--- src/rtl/pipe_ctrl.sv ---
// Stall/flush controller for the in-order N-stage core: hazard arbitration, multi-cycle wait FSM.
// Optional PIPE_CTRL_PERF_EN builds the stall-cycle and flush performance counters.
module pipe_ctrl #(
  parameter int NSTAGE    = 5,
  parameter int EX_STAGE  = 2,
  parameter int MEM_STAGE = 3,
  parameter int MC_MAX    = 64,
  parameter int CNT_W     = 7
) (
  input  logic              clk,
  input  logic              rst,
  input  logic              stallreq_for_load,
  input  logic              br_taken,
  input  logic              stallreq_for_ex,
  input  logic              mc_done,
  input  logic              mem_busy,
  output logic [NSTAGE-1:0] stall,
  output logic [NSTAGE-1:0] bubble,
  output logic              mc_busy,
  output logic              mc_timeout,
  output logic [31:0]       perf_stall_cycles,
  output logic [31:0]       perf_flushes
);

  typedef enum logic {RUN = 1'b0, MC_WAIT = 1'b1} state_e;

  localparam logic [CNT_W-1:0] CNT_MAX  = CNT_W'(MC_MAX);
  localparam logic [CNT_W-1:0] CNT_LAST = CNT_W'(MC_MAX - 1);

  state_e           state_q;
  logic [CNT_W-1:0] cnt_q;
  logic [CNT_W-1:0] cnt_d;
  logic             pend_done_q;
  logic             timeout_q;
  logic             in_wait;
  logic             hit_max;
  logic             done_now;
  int               hi;

  assign in_wait  = (state_q == MC_WAIT);
  // Timeout fires on the cycle whose increment would bring the count to MC_MAX.
  assign hit_max  = in_wait && !mem_busy && (cnt_q >= CNT_LAST);
  assign done_now = in_wait && !mem_busy && (mc_done || pend_done_q || hit_max);
  assign cnt_d    = (cnt_q >= CNT_MAX) ? CNT_MAX : cnt_q + 1'b1;

  always_comb begin
    stall  = '0;
    bubble = '0;
    hi     = -1;
    if (mem_busy) begin
      hi = MEM_STAGE;
    end else if (in_wait) begin
      hi = EX_STAGE;
    end else if (br_taken) begin
      for (int i = 1; i <= EX_STAGE; i++) bubble[i] = 1'b1;
    end else if (stallreq_for_load) begin
      hi = 1;
    end
    for (int i = 0; i < NSTAGE; i++) begin
      if (i <= hi) stall[i] = 1'b1;
      if (hi >= 0 && i == hi + 1) bubble[i] = 1'b1;
    end
  end

  always_ff @(posedge clk) begin
    if (rst) begin
      state_q     <= RUN;
      cnt_q       <= '0;
      pend_done_q <= 1'b0;
      timeout_q   <= 1'b0;
    end else begin
      case (state_q)
        RUN: begin
          if (stallreq_for_ex) begin
            state_q <= MC_WAIT;
            cnt_q   <= '0;
          end
        end
        MC_WAIT: begin
          if (!mem_busy) cnt_q <= cnt_d;
          if (mc_done && mem_busy) pend_done_q <= 1'b1;
          if (hit_max) timeout_q <= 1'b1;
          if (done_now) begin
            state_q     <= RUN;
            pend_done_q <= 1'b0;
          end
        end
        default: state_q <= RUN;
      endcase
    end
  end

  assign mc_busy    = in_wait;
  assign mc_timeout = timeout_q;

`ifdef PIPE_CTRL_PERF_EN
  logic [31:0] perf_stall_q;
  logic [31:0] perf_flush_q;
  logic        flush_now;

  // A redirect is only honoured when neither SRAM wait nor a multi-cycle wait masks it.
  assign flush_now = !in_wait && !mem_busy && br_taken;

  always_ff @(posedge clk) begin
    if (rst) begin
      perf_stall_q <= '0;
      perf_flush_q <= '0;
    end else begin
      if (stall[0]) perf_stall_q <= perf_stall_q + 32'd1;
      if (flush_now) perf_flush_q <= perf_flush_q + 32'd1;
    end
  end

  assign perf_stall_cycles = perf_stall_q;
  assign perf_flushes      = perf_flush_q;
`else
  assign perf_stall_cycles = '0;
  assign perf_flushes      = '0;
`endif

endmodule

--- config.mk ---
export PLATFORM = ihp-sg13g2
export DESIGN_NAME = pipe_ctrl
export DESIGN_NICKNAME = d
export VERILOG_FILES = /design/src/rtl/pipe_ctrl.sv
export SDC_FILE = /design/constraint.sdc
export NUM_CORES = 1
export LEC_CHECK = 0
export BUFFER_PORTS_ARGS = -buffer_cell sg13g2_buf_2
export CAP_MARGIN = 20
export CORE_MARGIN = 35
export CORE_UTILIZATION = 30
export CTS_CLUSTER_DIAMETER = 60
export DETAILED_ROUTE_END_ITERATION = 10
export PLACE_DENSITY_LB_ADDON = 0.12
export SYNTH_ARGS = -nofsm -noshare
export SYNTH_HDL_FRONTEND = slang
export SYNTH_SLANG_ARGS = --single-unit
--- constraint.sdc ---
create_clock -name clk -period 0.94 [get_ports clk]
set_input_delay 0.188 -clock clk [delete_from_list [all_inputs] [get_ports clk]]
set_output_delay 0.188 -clock clk [all_outputs]
set_load 0.02 [all_outputs]
--- ihp-sg13g2_excerpts/config.mk ---
# Excerpt of ihp-sg13g2/config.mk
# The design's config.mk overrides what is set with ?=.
export DONT_USE_CELLS += \
sg13g2_lgcp_1 \
sg13g2_sighold \
sg13g2_slgcp_1 \
sg13g2_dfrbp_2
export IO_PLACER_V ?= Metal2
export IO_PLACER_H ?= Metal3
export MIN_ROUTING_LAYER    ?= Metal2
export MAX_ROUTING_LAYER    ?= Metal5
--- ihp-sg13g2_excerpts/tech.lef ---
# Excerpt of ihp-sg13g2/lef/sg13g2_tech.lef
LAYER Metal1
  TYPE ROUTING ;
  DIRECTION HORIZONTAL ;
  PITCH 0.42 ;
  WIDTH 0.16 ;
END Metal1
LAYER Metal2
  TYPE ROUTING ;
  DIRECTION VERTICAL ;
  PITCH 0.48 ;
  WIDTH 0.20 ;
END Metal2
LAYER Metal3
  TYPE ROUTING ;
  DIRECTION HORIZONTAL ;
  PITCH 0.42 ;
  WIDTH 0.20 ;
END Metal3
LAYER Metal4
  TYPE ROUTING ;
  DIRECTION VERTICAL ;
  PITCH 0.48 ;
  WIDTH 0.20 ;
END Metal4
LAYER Metal5
  TYPE ROUTING ;
  DIRECTION HORIZONTAL ;
  PITCH 0.42 ;
  WIDTH 0.20 ;
END Metal5
# Excerpt of ihp-sg13g2/lef/sg13g2_stdcell.lef
SITE CoreSite
  CLASS CORE ;
  SIZE 0.48 BY 3.78 ;
END CoreSite
--- ihp-sg13g2_excerpts/setRC.tcl ---
# Excerpt of ihp-sg13g2/setRC.tcl
# kohm/um and pF/um, for estimates until the routed wires are extracted.
set_layer_rc -layer Metal2 -resistance 2.53519E-03 -capacitance 1.69121E-04
set_layer_rc -layer Metal3 -resistance 1.54329E-03 -capacitance 1.82832E-04
set_layer_rc -layer Metal4 -resistance 6.31424E-04 -capacitance 1.66454E-04
set_layer_rc -layer Metal5 -resistance 6.84051E-04 -capacitance 8.57431E-05
set_wire_rc -signal -resistance 2.07259E-03 -capacitance 1.73072E-04
set_wire_rc -clock -resistance 2.48603E-03 -capacitance 1.44812E-04
--- ihp-sg13g2_excerpts/cells.lib ---
/* Excerpt of the cell library that the flow read, with its values unchanged. Cells: for some kinds
   of gate, the type with the most instances after synthesis of the first run. Some cells of the
   worst setup path after layout of the first run are included. Some of that path's arcs have their
   delay table, in full. Where several tables fit an arc's edges, the slowest sets its delay; tables
   that set no delay on this path are left out. The other tables are samples, cut to their first
   index points. Other cells, attributes and tables are omitted. */
/* ihp-sg13g2/lib/sg13g2_stdcell_typ_1p20V_25C.lib */
library (sg13g2_stdcell_typ_1p20V_25C) {
  delay_model : table_lookup;
  capacitive_load_unit (1,pf);
  leakage_power_unit : "1pW";
  time_unit : "1ns";
  voltage_unit : "1V";
  nom_temperature : 25;
  nom_voltage : 1.2;
  operating_conditions (sg13g2_stdcell_typ_1p20V_25C) {
    process : 1;
    temperature : 25;
    voltage : 1.2;
  }
  power_lut_template (POWER_7x7ds1) {
    variable_1 : input_transition_time;
    variable_2 : total_output_net_capacitance;
  }
  lu_table_template (TIMING_DELAY_7x7ds1) {
    variable_1 : input_net_transition;
    variable_2 : total_output_net_capacitance;
  }
  cell (sg13g2_a21o_1) {
    area : 12.7008;
    pin (X) {
      direction : "output";
      function : "((A1*A2)+B1)";
      max_capacitance : 0.3;
      timing () {
        related_pin : "B1";
        timing_sense : positive_unate;
        timing_type : combinational;
        when : "(A1 * !A2)";
        cell_fall (TIMING_DELAY_7x7ds1) {
          index_1 ("0.0186, 0.0966, 0.174, 0.3294, 0.6408, 1.263, 2.5074");
          index_2 ("0.001, 0.0234, 0.039, 0.0648, 0.108, 0.18, 0.3");
          values ( \
            "0.0901402, 0.154753, 0.190701, 0.248833, 0.345181, 0.505336, 0.771759", \
            "0.12255, 0.187535, 0.223801, 0.282021, 0.378277, 0.538487, 0.805015", \
            "0.146158, 0.212662, 0.249121, 0.307515, 0.404032, 0.564307, 0.83072", \
            "0.180788, 0.24963, 0.286374, 0.344934, 0.441959, 0.602351, 0.869126", \
            "0.228856, 0.303456, 0.340949, 0.39918, 0.496167, 0.656833, 0.923722", \
            "0.291131, 0.376099, 0.414691, 0.472539, 0.569275, 0.729958, 0.997325", \
            "0.370661, 0.475097, 0.517637, 0.578478, 0.676273, 0.835808, 1.10286" \
          );
        }
      }
    }
    pin (A1) {
      direction : "input";
      capacitance : 0.00271758;
      rise_capacitance : 0.00270998;
      fall_capacitance : 0.00272519;
    }
    pin (A2) {
      direction : "input";
      capacitance : 0.00280734;
      rise_capacitance : 0.00285139;
      fall_capacitance : 0.00276328;
    }
    pin (B1) {
      direction : "input";
      capacitance : 0.00263163;
      rise_capacitance : 0.00269596;
      fall_capacitance : 0.00256731;
    }
  }
  cell (sg13g2_a21oi_1) {
    area : 9.072;
    cell_leakage_power : 114.477;
    pin (Y) {
      direction : "output";
      function : "!((A1*A2)+B1)";
      max_capacitance : 0.3;
    }
    pin (A1) {
      direction : "input";
      capacitance : 0.00301392;
      rise_capacitance : 0.00298592;
      fall_capacitance : 0.00304192;
    }
    pin (A2) {
      direction : "input";
      capacitance : 0.00304949;
      rise_capacitance : 0.00309582;
      fall_capacitance : 0.00300316;
    }
    pin (B1) {
      direction : "input";
      capacitance : 0.00287829;
      rise_capacitance : 0.0029488;
      fall_capacitance : 0.00280779;
    }
  }
  cell (sg13g2_buf_1) {
    area : 7.2576;
    cell_leakage_power : 110.317;
    pin (X) {
      direction : "output";
      function : "A";
      max_capacitance : 0.3;
      internal_power () {
        related_pin : "A";
        rise_power (POWER_7x7ds1) {
          index_1 ("0.0186, 0.0966, 0.174");
          index_2 ("0.001, 0.0234");
          values ( \
            "0.00571442, 0.00612442", \
            "0.00544305, 0.00577911", \
            "0.00548104, 0.00572757" \
          );
        }
      }
    }
    pin (A) {
      direction : "input";
      capacitance : 0.00226339;
      rise_capacitance : 0.00229273;
      fall_capacitance : 0.00223405;
    }
  }
  cell (sg13g2_buf_2) {
    area : 9.072;
    pin (X) {
      direction : "output";
      function : "A";
      max_capacitance : 0.6;
      timing () {
        related_pin : "A";
        timing_sense : positive_unate;
        timing_type : combinational;
        cell_fall (TIMING_DELAY_7x7ds1) {
          index_1 ("0.0186, 0.0966, 0.174, 0.3294, 0.6408, 1.263, 2.5074");
          index_2 ("0.001, 0.0468, 0.078, 0.1296, 0.216, 0.36, 0.6");
          values ( \
            "0.0610477, 0.122568, 0.157706, 0.215185, 0.311077, 0.470558, 0.736255", \
            "0.0973287, 0.160149, 0.195372, 0.252816, 0.348678, 0.508213, 0.773823", \
            "0.121182, 0.185907, 0.221283, 0.278717, 0.374545, 0.533945, 0.799671", \
            "0.154834, 0.224317, 0.259635, 0.317004, 0.4127, 0.572011, 0.837483", \
            "0.200369, 0.278554, 0.314848, 0.371552, 0.466412, 0.625818, 0.890958", \
            "0.25536, 0.348347, 0.386094, 0.442896, 0.537948, 0.696205, 0.961124", \
            "0.323575, 0.436744, 0.478766, 0.539276, 0.635419, 0.794093, 1.05872" \
          );
        }
      }
    }
    pin (A) {
      direction : "input";
      capacitance : 0.00261926;
      rise_capacitance : 0.002663;
      fall_capacitance : 0.00257552;
    }
  }
  cell (sg13g2_dfrbpq_1) {
    area : 48.9888;
    cell_leakage_power : 510.516;
    pin (Q) {
      direction : "output";
      function : "IQ";
      max_capacitance : 0.3;
    }
    pin (CLK) {
      direction : "input";
      capacitance : 0.00276968;
      rise_capacitance : 0.00296935;
      fall_capacitance : 0.00253673;
    }
    pin (D) {
      direction : "input";
      capacitance : 0.00141962;
      rise_capacitance : 0.00140953;
      fall_capacitance : 0.00142972;
    }
    pin (RESET_B) {
      direction : "input";
      capacitance : 0.00508666;
      rise_capacitance : 0.00509659;
      fall_capacitance : 0.00507838;
    }
    ff (IQ,IQN) {
      clear : "RESET_B'";
      clocked_on : "CLK";
      next_state : "D";
    }
  }
  cell (sg13g2_dfrbpq_2) {
    area : 50.8032;
    pin (Q) {
      direction : "output";
      function : "IQ";
      max_capacitance : 0.6;
      timing () {
        related_pin : "CLK";
        timing_sense : non_unate;
        timing_type : rising_edge;
        cell_fall (TIMING_DELAY_7x7ds1) {
          index_1 ("0.0186, 0.0966, 0.174, 0.3294, 0.6408, 1.263, 2.5074");
          index_2 ("0.001, 0.0468, 0.078, 0.1296, 0.216, 0.36, 0.6");
          values ( \
            "0.166796, 0.229169, 0.264228, 0.321604, 0.417295, 0.576601, 0.841756", \
            "0.204373, 0.266674, 0.301771, 0.359087, 0.454836, 0.614001, 0.879566", \
            "0.229688, 0.291984, 0.327085, 0.384473, 0.480137, 0.639458, 0.904642", \
            "0.266348, 0.328652, 0.363775, 0.42114, 0.516847, 0.676008, 0.941281", \
            "0.317347, 0.379652, 0.414753, 0.472102, 0.567793, 0.727, 0.992259", \
            "0.386113, 0.448498, 0.483598, 0.540978, 0.636648, 0.795895, 1.06114", \
            "0.47277, 0.535037, 0.570129, 0.627507, 0.723248, 0.882508, 1.14765" \
          );
        }
      }
    }
    pin (CLK) {
      direction : "input";
      capacitance : 0.00277906;
      rise_capacitance : 0.00297907;
      fall_capacitance : 0.00254571;
    }
    pin (D) {
      direction : "input";
      capacitance : 0.00142328;
      rise_capacitance : 0.00141333;
      fall_capacitance : 0.00143324;
    }
    pin (RESET_B) {
      direction : "input";
      capacitance : 0.00513072;
      rise_capacitance : 0.00514108;
      fall_capacitance : 0.00512209;
    }
    ff (IQ,IQN) {
      clear : "RESET_B'";
      clocked_on : "CLK";
      next_state : "D";
    }
  }
  cell (sg13g2_nor2_1) {
    area : 7.2576;
    cell_leakage_power : 82.9235;
    pin (Y) {
      direction : "output";
      function : "!(A+B)";
      max_capacitance : 0.3;
    }
    pin (A) {
      direction : "input";
      capacitance : 0.00304068;
      rise_capacitance : 0.00301218;
      fall_capacitance : 0.00306918;
    }
    pin (B) {
      direction : "input";
      capacitance : 0.00291906;
      rise_capacitance : 0.00299277;
      fall_capacitance : 0.00284534;
    }
  }
  cell (sg13g2_o21ai_1) {
    area : 9.072;
    cell_leakage_power : 126.64;
    pin (Y) {
      direction : "output";
      function : "!((A1+A2)*B1)";
      max_capacitance : 0.3;
    }
    pin (A1) {
      direction : "input";
      capacitance : 0.00337155;
      rise_capacitance : 0.00346418;
      fall_capacitance : 0.00327892;
    }
    pin (A2) {
      direction : "input";
      capacitance : 0.0033406;
      rise_capacitance : 0.00352754;
      fall_capacitance : 0.00315366;
    }
    pin (B1) {
      direction : "input";
      capacitance : 0.00320963;
      rise_capacitance : 0.00329962;
      fall_capacitance : 0.00311964;
    }
  }
}
# Word-level counts from Yosys, hierarchy flattened
# Index checks and enable logic that the tools add are counted.
# Widths: inputs -> output; s select.
# word_totals
regBits,10
wordCells,64
output_inout_bits,76
inputBits,7
# classes
n_eq_ne,6
addsub,2
bitwise,1
order_cmp,8
n_mux,26
n_reduce_logical,17
# ops
operator,n
$mux 32,4
$eq 3x32->1 const A,2
$le 3x32->1 const A,2
$add 32x2->32 const B,1
$eq 2x32->1 const A,1
$eq 4x32->1 const A,1
$ge 32x1->1 const B,1
$le 1x32->1 const A,1
$le 2x32->1 const A,1
$le 4x32->1 const A,1
$logic_not 32->1,1
$mux 7,3
$mux 1,14
$pmux 7 s2,1
$logic_and 1x1->1,9
$add 7x1->7 const B,1
$ge 7x6->1 const B,1
$ge 7x7->1 const B,1
$mux 2,3
$reduce_and 2->1,3
$ne 2x2->1 const B,2
$logic_or 1x1->1,2
$pmux 1 s2,1
$reduce_bool 2->1,1
other kinds (2),2

# Depth between registers and ports, before layout
# Gate-level depths: netlist of the first run.
# logic_depth
word_depth,8
ltp_mapped,4
ltp_nobuf,4

# Least setup slack after synthesis of the first run
# No wires, ideal clock.
# synth_path
path_type,register -> output
start,register state_q (netlist: mc_busy)
end,output port stall[1]
slack_ns,-0.007
path_stages_with_launch,4
arrival_time_ns,0.759
required_time_ns,0.752
n_path_buf,1
cell_sequence,dfrbpq_1 or2_1 a21o_1 buf_1
# synth_via
elab_chain_len,4
# synth_rtl
item,line,rtl
from (decl),30,state_e state_q;
from (signal assigned),67,state_q <= RUN;
from (signal assigned),75,state_q <= MC_WAIT;
from (signal assigned),84,state_q <= RUN;
$mux 32,52,end else if (in_wait) begin
$mux 32,50,if (mem_busy) begin
$le 2x32->1,60,if (i <= hi) stall[i] = 1'b1;
$mux 1,60,
to (decl),17,"output logic [NSTAGE-1:0] stall,"
# Every way passes these cells.

# Worst setup path in the final report of the first run
# Same ends and word-level chain as after synthesis.

# The excerpt's cells in the synthesized netlist of the first run
# synth_cells_by_type
cell,n,total_area_um2
buf_1,69,500.8
a21oi_1,13,117.9
dfrbpq_1,10,489.9
o21ai_1,7,63.5
nor2_1,6,43.5
a21o_1,1,12.7
other types (19),29,277.6
total,135,1506.0

# Worst setup path after layout of the first run, arc by arc
# With extracted wires. A load is pins plus wire; the timer also models wire resistance, so a delay can differ from the table's value at that load.
# layout_launch
path_type,register -> output
launch_clock_arrival_ns,0.1696
# layout_path_arcs
cell,arc,edges,wire_delay_in_ns,input_slew_ns,fanout,load_cap_pF,arc_delay_ns,t_out_ns
dfrbpq_2,CLK to Q,rise to fall,0.0000,0.0418,4,0.0171,0.1998,0.3694
or2_2,A to X,fall to fall,0.0000,0.0390,4,0.0138,0.1506,0.5200
a21o_1,B1 to X,fall to fall,0.0001,0.0478,2,0.0077,0.1217,0.6418
buf_2,A to X,fall to fall,0.0001,0.0400,1,0.0249,0.1028,0.7447
# layout_path_end
arrival_time_ns,0.7454
required_time_ns,0.7520
slack_ns,0.0066

==> results.toml, run 1 <==
[drt]
routed_wl_mm = 4.77
num_vias = 644
ant_nets = 0
remaining_drc_errors = 0
drtIter0Drc = 25
routedWlPerCell_um = 28.7
viasPerCell = 3.88
dr.pass1.iters = 2

[synth]
ys_seq_elements = 10
synthTopCellsByArea = "buf_1, dfrbpq_1, a21oi_1"
syn_inst = 135
synth_seq_area_share_pct = 32.5
avgSynthCellArea_um2 = 11.2
synth_cell_type_count = 25
yosysWarnings = 1
synth_top_area_share_pct = 33.3
synthesis.area_um2 = 1510
synth_area_leader_cell = "buf_1"

[worst_setup_path]
worstPathMaxFanout = 4
critPathArrivalTime_ns = 0.75
cp_num_buf_inv = 1
worstPathCellList = "or2_2, a21o_1, buf_2"
critPathKind = "reg2out"
slowest_stage = "dfrbpq_2"
cp_top_family = "flip-flops"
start_kind = "register"
required_ns = 0.75
endpoint_kind = "output pin"
critPathMaxStageDelay_ns = 0.20

[global_routing]
grt_overflow = 0
grt_pass1_wl_mm = 6.12
grt_max_degree = 8
grt_pass1_vias = 668
track_usage_pct = 3.13
antenna_found_initial = 0

[placed_design]
dp.cells = 161
gp_congestion = 0.566
portBuffers = 16
post-dp-hpwl_mm = 4.31

[run]
maxCapViolations = 0

[finish]
multi_input_area_um2 = 459
drive_gt1_share_pct = 16.9
nets = 175
fillers = 325
antenna_cells = 0
instances_no_fill = 166
synthToLayoutAreaGrowth_pct = 19.4
layout.area.seq_um2 = 492

[sta]
max_freq_mhz = 1070
finalSetupViolations = 0
post-route-min-period_ns = 0.933
worst-slew-pin-transition_ns = 0.163
skew_ns = 0.00184
max_slew_margin_pct = 93.5
rsz0062_at_grt = "yes"
timing.hold.ws_ns = 0.150
fanout_violations = 0
drv_slew = 0
fin_crit_sh_pct = 99.3
hold_viol = 0

[floorplanning]
initial_core_util_pct = 31.4
fp.dieArea_um2 = 19800
io-pin-count = 83
n_tap_cell = 0
die_x_um = 141
core_um2 = 4800
fp-row-count = 18
die_h_um = 141

[min_path]
hp-class = "in2reg"

[clocking]
cts_buffers = 3
insertion_delay_ns = 0.17
clockBufferDepth = 2
postCtsHoldBufs = 0
cts_sinks = 10
cts_tree = "built"
cts-root-buf = "buf_4"
htreeDepth = 1
path_clk_slew_ns = 0.04

[power]
ir_drop_mv = 2.35
powerDensity_nw_per_um2 = 577
p_total_uw = 1040
power.leakage_uw = 0.190

[run_status]
status = "finished, final reports clean"
sequential cells by signal (all words and copies together), names as in the netlist:
signal	count
pend_done_q	1
cnt_q	7
mc_busy	1
mc_timeout	1
synthesized netlist by cell type:
master     n
buf_1     69
a21oi_1   13
dfrbpq_1  10
o21ai_1    7
inv_1      6
nor2_1     6
nor3_1     4
nand2_1    2
nand3b_1   2
a21o_1     1
and2_1     1
and3_1     1
and4_2     1
buf_4      1
nand2b_1   1
nand2b_2   1
nand3_1    1
nand4_1    1
nor2_2     1
nor2b_1    1
nor2b_2    1
or2_1      1
or4_2      1
tiehi      1
tielo      1
cell families (layout without fill, tap and decap cells):
logic type / count (synthesis) / in the layout / synth area share [%]
buf+inv: 76 / 33 / 36.4
simple gates: 26 / 26 / 17.2
compound gates: 21 / 21 / 12.9
flops: 10 / 10 / 32.5
other cells: 2 / 76 / 0.964
layout by cell type, fill, tap and decap left out, drive strengths merged:
master  netlist  routed
o21ai         7       7
or2           1       1
and2          1       1
tielo         1      66
a21o          1       1
inv           6       6
a21oi        13      13
or4           1       1
nand4         1       1
tiehi         1      10
and3          1       1
nand3b        2       2
and4          1       1
nor2b         2       2
nor3          4       4
dfrbpq       10      10
nor2          7       7
nand3         1       1
nand2         2       2
nand2b        2       2
buf          70      27
per-layer routing:
metal   track usage [%]  vias to the layer above  routed length (µm)
Metal1                -                      360                   -
Metal2             6.92                      280                2290
Metal3             5.70                        4                2460
Metal4                0                        0                  22
Metal5                0                        -                   0
power breakdown:
group          switching (µW)  internal, µW
clock network            97.8           117
registers                3.36           585
logic                     190          43.4
total                     291           746
cell type report:
type                       instances  area share, %
tie                               76           30.7
sequential                        10           27.3
multi-input combinational         47           25.5
timing repair buffer              24           12.2
clock buffer                       3           2.42
inverter                           6           1.82
path summary, 6_finish.rpt:
kind                            slack (ns)  cells after the start                      end                    start
worst max-delay path                 0.007                      3                 stall[1]       mc_busy$_SDFF_PP0_
worst min-delay path                  0.15                      2  mc_timeout$_SDFFE_PP0P_                      rst
worst max register to register        0.06                      5    cnt_q[1]$_SDFFE_PP0P_       mc_busy$_SDFF_PP0_
worst min register to register        0.29                      2  mc_timeout$_SDFFE_PP0P_  mc_timeout$_SDFFE_PP0P_
timing repair:
item,CTS,global route
setup buffers,2,0
cloned,0,0
gates resized for setup,2,2
endpoints found under the setup margin,5,9
metrics by stage:
step	worst slack, ns	instance area (µm²)	utilization (%)	TNS, ns
2_1_floorplan	0.00544	2040	-	0
3_3_place_gp	0.0604	1720	35.8	0
3_5_place_dp	0.0625	1720	35.8	0
4_1_cts	0.00344	1780	37.1	0
5_1_grt	-0.0383	1800	37.5	-0.0783
6_report	0.00663	1800	37.5	0
Note: power is estimated with default switching activity, not from simulation.
==> inputs of run 2 (changes only) <==
==> constraint.sdc (replaced) <==
create_clock -name clk -period 0.94 [get_ports clk]
set_input_delay 0.188 -clock clk [delete_from_list [all_inputs] [get_ports clk]]
set_output_delay 0.188 -clock clk [all_outputs]
set_load 0.1 [all_outputs]
==> results.toml, run 2 (synthesized netlist as in run 1, its figures left out) <==
[power]
p_total_uw = 1570
ir_drop_mv = 4.02
power.leakage_uw = 0.184
powerDensity_nw_per_um2 = 792

[finish]
instances_no_fill = 170
mostFrequentLayoutCell = "tielo"
drive_gt1_share_pct = 18.2
antenna_cells = 0
regMostFlops = "cnt_q"
multi_input_area_um2 = 470
post-route-util_pct = 41.3
layout.area.seq_um2 = 492
final_cell_mix = "tielo, a21oi_1, buf_2, buf_1, tiehi"
nets = 178
fillers = 314
synthToLayoutAreaGrowth_pct = 31.7
largest_reg_flops = 7

[drt]
drtIter0Drc = 19
wl_metal3_mm = 2.10
ant_nets = 0
num_vias = 653
routedWlPerCell_um = 28.9
remaining_drc_errors = 0
viasPerCell = 3.84
metal4_wirelength_um = 0
metal2_length_mm = 2.81
dr.pass1.iters = 2
routed_wl_mm = 4.91

[min_path]
hp-class = "in2reg"
hold_depth = 2
whs_endpoint = "cnt_q[2]$_SDFFE_PP0P_"
hold_start = "rst"

[clocking]
clockBufferDepth = 2
path_clk_slew_ns = 0.04
insertion_delay_ns = 0.17
cts_sinks = 10
postCtsHoldBufs = 0
cts_tree = "built"
htreeDepth = 1
cts_buffers = 3
cts-root-buf = "buf_4"

[sta]
worst-slew-pin-transition_ns = 0.221
max_slew_margin_pct = 91.2
hold_viol = 0
post-route-min-period_ns = 0.989
fin_crit_sh_pct = 105
drv_slew = 0
setup_slack_ns = -0.0494
rsz0062_at_grt = "yes"
skew_ns = 0.000215
fanout_violations = 0
finalSetupViolations = 5
max_freq_mhz = 1010

[global_routing]
track_usage_pct = 3.27
grt_overflow = 0
grt_max_degree = 9
antenna_found_initial = 0
grt_pass1_wl_mm = 6.44
grt_pass1_vias = 712

[placed_design]
gp_congestion = 0.549
post-dp-hpwl_mm = 4.50
portBuffers = 16
dp.cells = 162

[run_status]
status = "finished, violations left"
violations = "setup timing"

[worst_setup_path]
r2r.worst_path.cells = 6
worstPathCellList = "or2_2, buf_2, a21oi_2, buf_16"
regToRegStartpoint = "mc_busy$_SDFF_PP0_"
required_ns = 0.75
start_kind = "register"
endpoint_kind = "output pin"
rrSetupSlack_ns = 0.05
critPathArrivalTime_ns = 0.80
slowest_stage = "dfrbpq_2"
critPathMaxStageDelay_ns = 0.20
r2r_end = "cnt_q[5]$_SDFFE_PP0P_"
critPathKind = "reg2out"
worstPathMaxFanout = 4

[run]
maxCapViolations = 0

[floorplanning]
core_um2 = 4800
io-pin-count = 83
die_h_um = 141
die_x_um = 141
fp-row-count = 18
fp.dieArea_um2 = 19800
initial_core_util_pct = 31.4
n_tap_cell = 0
-- run 2: changes by cell type in the layout (fill, tap and decap cells not counted), sizes merged --
cell | previous run | this run
buf | 27 | 31
-- run 2: metal layers --
metal / vias to the layer above / part of all wire [%] / track usage, %
Metal4: 0 / 0 / 0
Metal1: 366 / - / -
Metal3: 0 / 43 / 5.38
Metal5: - / 0 / 0
Metal2: 287 / 57 / 7.95
-- run 2: area by class of cell --
type                    instances  share of cell area [%]
tie cells                      76                    27.8
flip-flops and latches         10                    24.8
multi-input cells              47                    23.7
repair buffers                 27                    19.5
clock buffers                   4                    2.56
inverters                       6                    1.65
-- run 2: metrics by stage --
step                      setup WS (ns)  setup TNS, ns  hold WS, ns  instance area (µm²)
after CTS                       -0.0653         -0.272        0.201                 1960
after floorplan                  -0.384          -3.99        0.269                 2100
after global routing            -0.0883         -0.469        0.213                 1980
final                           -0.0494         -0.196        0.198                 1980
after detailed placement         0.0130              0        0.284                 1890
after global placement           0.0346              0        0.288                 1890
-- run 2: critical path, delay by kind of cell, from the launching register on --
family	cells	cell delay (ns)
AND/OR/NAND/NOR	1	0.13
buffers and inverters	2	0.21
AO/OA/AOI/OAI	1	0.10
flip-flops	1	0.20
-- run 2: how the worst max path moves through the flow --
stage                             from        end  slack [ns]  cells after the start
floorplan           mc_busy$_SDFF_PP0_   stall[1]       -0.38                      3
global placement              mem_busy  bubble[2]        0.03                      5
detailed placement            mem_busy  bubble[2]        0.01                      5
CTS                 mc_busy$_SDFF_PP0_  bubble[2]       -0.07                      4
global route        mc_busy$_SDFF_PP0_  bubble[2]       -0.09                      4
finish              mc_busy$_SDFF_PP0_  bubble[2]       -0.05                      4
-- run 2: repair_timing --
action,in CTS,in global routing
setup buffers,2,2
resized for setup,2,1
hold endpoints to repair,0,0
setup endpoints to repair,6,10
pin swaps,0,0
gates cloned,0,0
-- run 2: where the power goes --
group | switching, µW | internal [µW] | total (µW)
logic | 672 | 85.0 | 757
clock network | 95.2 | 129 | 224
registers | 3.22 | 585 | 588
==> inputs of run 3 (changes only) <==
--- a/config.mk
+++ b/config.mk
@@ -5,12 +5,12 @@
 export SDC_FILE = /design/constraint.sdc
 export NUM_CORES = 1
 export LEC_CHECK = 0
-export BUFFER_PORTS_ARGS = -buffer_cell sg13g2_buf_2
 export CAP_MARGIN = 20
 export CORE_MARGIN = 35
 export CORE_UTILIZATION = 30
 export CTS_CLUSTER_DIAMETER = 60
 export DETAILED_ROUTE_END_ITERATION = 10
+export DONT_BUFFER_PORTS = 1
 export PLACE_DENSITY_LB_ADDON = 0.12
 export SYNTH_ARGS = -nofsm -noshare
 export SYNTH_HDL_FRONTEND = slang
==> results.toml, run 3 (synthesized netlist as in run 1, its figures left out) <==
[sta]
rsz0062_at_grt = "yes"
worst-slew-pin-transition_ns = 0.218
hold_viol = 0
tns_ns = -0.170
post-route-min-period_ns = 0.991
fanout_violations = 0
fin_crit_sh_pct = 105
drv_slew = 0
skew_ns = 0.00204
setup_slack_ns = -0.0506
max_slew_margin_pct = 91.3
max_freq_mhz = 1010
finalSetupViolations = 8

[power]
p_seq_share_pct = 38.2
comb_power_share_pct = 47.0
power.switching_uw = 748
p_clk_share_pct = 14.8
p_int_uw = 790
power.leakage_uw = 0.189
p_sw_share_pct = 48.6
powerDensity_nw_per_um2 = 808
p_total_uw = 1540
ir_drop_mv = 5.51

[drt]
routed_wl_mm = 4.83
viasPerCell = 3.77
metal2_length_mm = 2.86
ant_nets = 0
routedWlPerCell_um = 29.8
remaining_drc_errors = 0
highest_layer = "Metal4"
metal4_wirelength_um = 9
drtIter0Drc = 25
dr.pass1.iters = 3
wl_metal3_mm = 1.96
num_vias = 610

[global_routing]
antenna_found_initial = 0
grt_pass1_vias = 677
grt_overflow = 0
grt_pass1_wl_mm = 6.30
track_usage_pct = 3.20
grt_max_degree = 11

[placed_design]
place_ws_ns = 0.0858
post-dp-hpwl_mm = 4.28
gp_congestion = 0.544
portBuffers = 0

[run_status]
status = "finished, violations left"
violations = "setup timing"

[clocking]
clockBufferDepth = 2
cts-root-buf = "buf_4"
cts_sinks = 10
path_clk_slew_ns = 0.04
cts_buffers = 3
insertion_delay_ns = 0.17
htreeDepth = 1
cts_tree = "built"

[finish]
synthToLayoutAreaGrowth_pct = 26.5
regMostFlops = "cnt_q"
fillers = 304
final_cell_mix = "tielo, a21oi_1, tiehi, dfrbpq_1, buf_1"
post-route-util_pct = 39.7
drive_gt1_share_pct = 16.7
mostFrequentLayoutCell = "tielo"
antenna_cells = 0
largest_reg_flops = 7
nets = 170
layout.area.seq_um2 = 492
multi_input_area_um2 = 477

[worst_setup_path]
critPathKind = "reg2out"
endpoint_kind = "output pin"
start_kind = "register"
critPathArrivalTime_ns = 0.80
required_ns = 0.75
worstPathMaxFanout = 4

[floorplanning]
n_tap_cell = 0
fp.dieArea_um2 = 19800
die_h_um = 141
core_um2 = 4800
fp-row-count = 18
io-pin-count = 83
die_x_um = 141
initial_core_util_pct = 31.4

[run]
maxCapViolations = 0

[min_path]
hp-class = "in2reg"
## run 3: final timing paths
kind                           start                      end  slack, ns  cells past startpoint
max               mc_busy$_SDFF_PP0_                 stall[0]      -0.05                      3
min                              rst    cnt_q[3]$_SDFFE_PP0P_       0.07                      1
max reg2reg       mc_busy$_SDFF_PP0_    cnt_q[4]$_SDFFE_PP0P_          0                      7
min reg2reg  mc_timeout$_SDFFE_PP0P_  mc_timeout$_SDFFE_PP0P_       0.29                      2
## run 3: area by class of cell
type                       instances  share of cell area (%)
multi-input combinational         47                    25.0
timing repair buffer              19                    15.8
clock buffer                       4                    2.67
sequential                        10                    25.8
inverter                           6                    1.71
tie                               76                    29.0
## run 3: per-stage QoR
| stage | std cells | cell area [µm²] | hold WS, ns |
|---|---|---|---|
| final | 162 | 1910 | 0.0675 |
| after global routing | 162 | 1910 | 0.0642 |
| after CTS | 159 | 1850 | 0.0668 |
| after detailed placement | 150 | 1720 | 0.249 |
| after global placement | 150 | 1720 | 0.251 |
| after floorplan | 209 | 2100 | 0.269 |
## run 3: timing repair
item,in CTS,in global routing
hold buffers,0,0
pin swaps,1,2
resized for setup,2,5
setup buffers,5,3
endpoints found under the setup margin,3,6
## run 3: critical path, cell delays in order, from the launching register on
cell and delay, ns:
dfrbpq_2 0.19, or2_2 0.14, a21o_2 0.19, buf_16 0.11
## run 3: routing by layer
metal / global-route usage, % / vias to the layer above
Metal2: 7.84 / 256
Metal1: - / 350
Metal5: 0 / -
Metal4: 0 / 0
Metal3: 5.24 / 4
## run 3: power by group through the flow
stage	Clock (µW)	Sequential [µW]	Combinational, µW
after floorplan	0	608	693
after global placement	0	597	668
after detailed placement	0	597	668
after CTS	237	588	688
after global routing	250	588	749
final	227	588	724
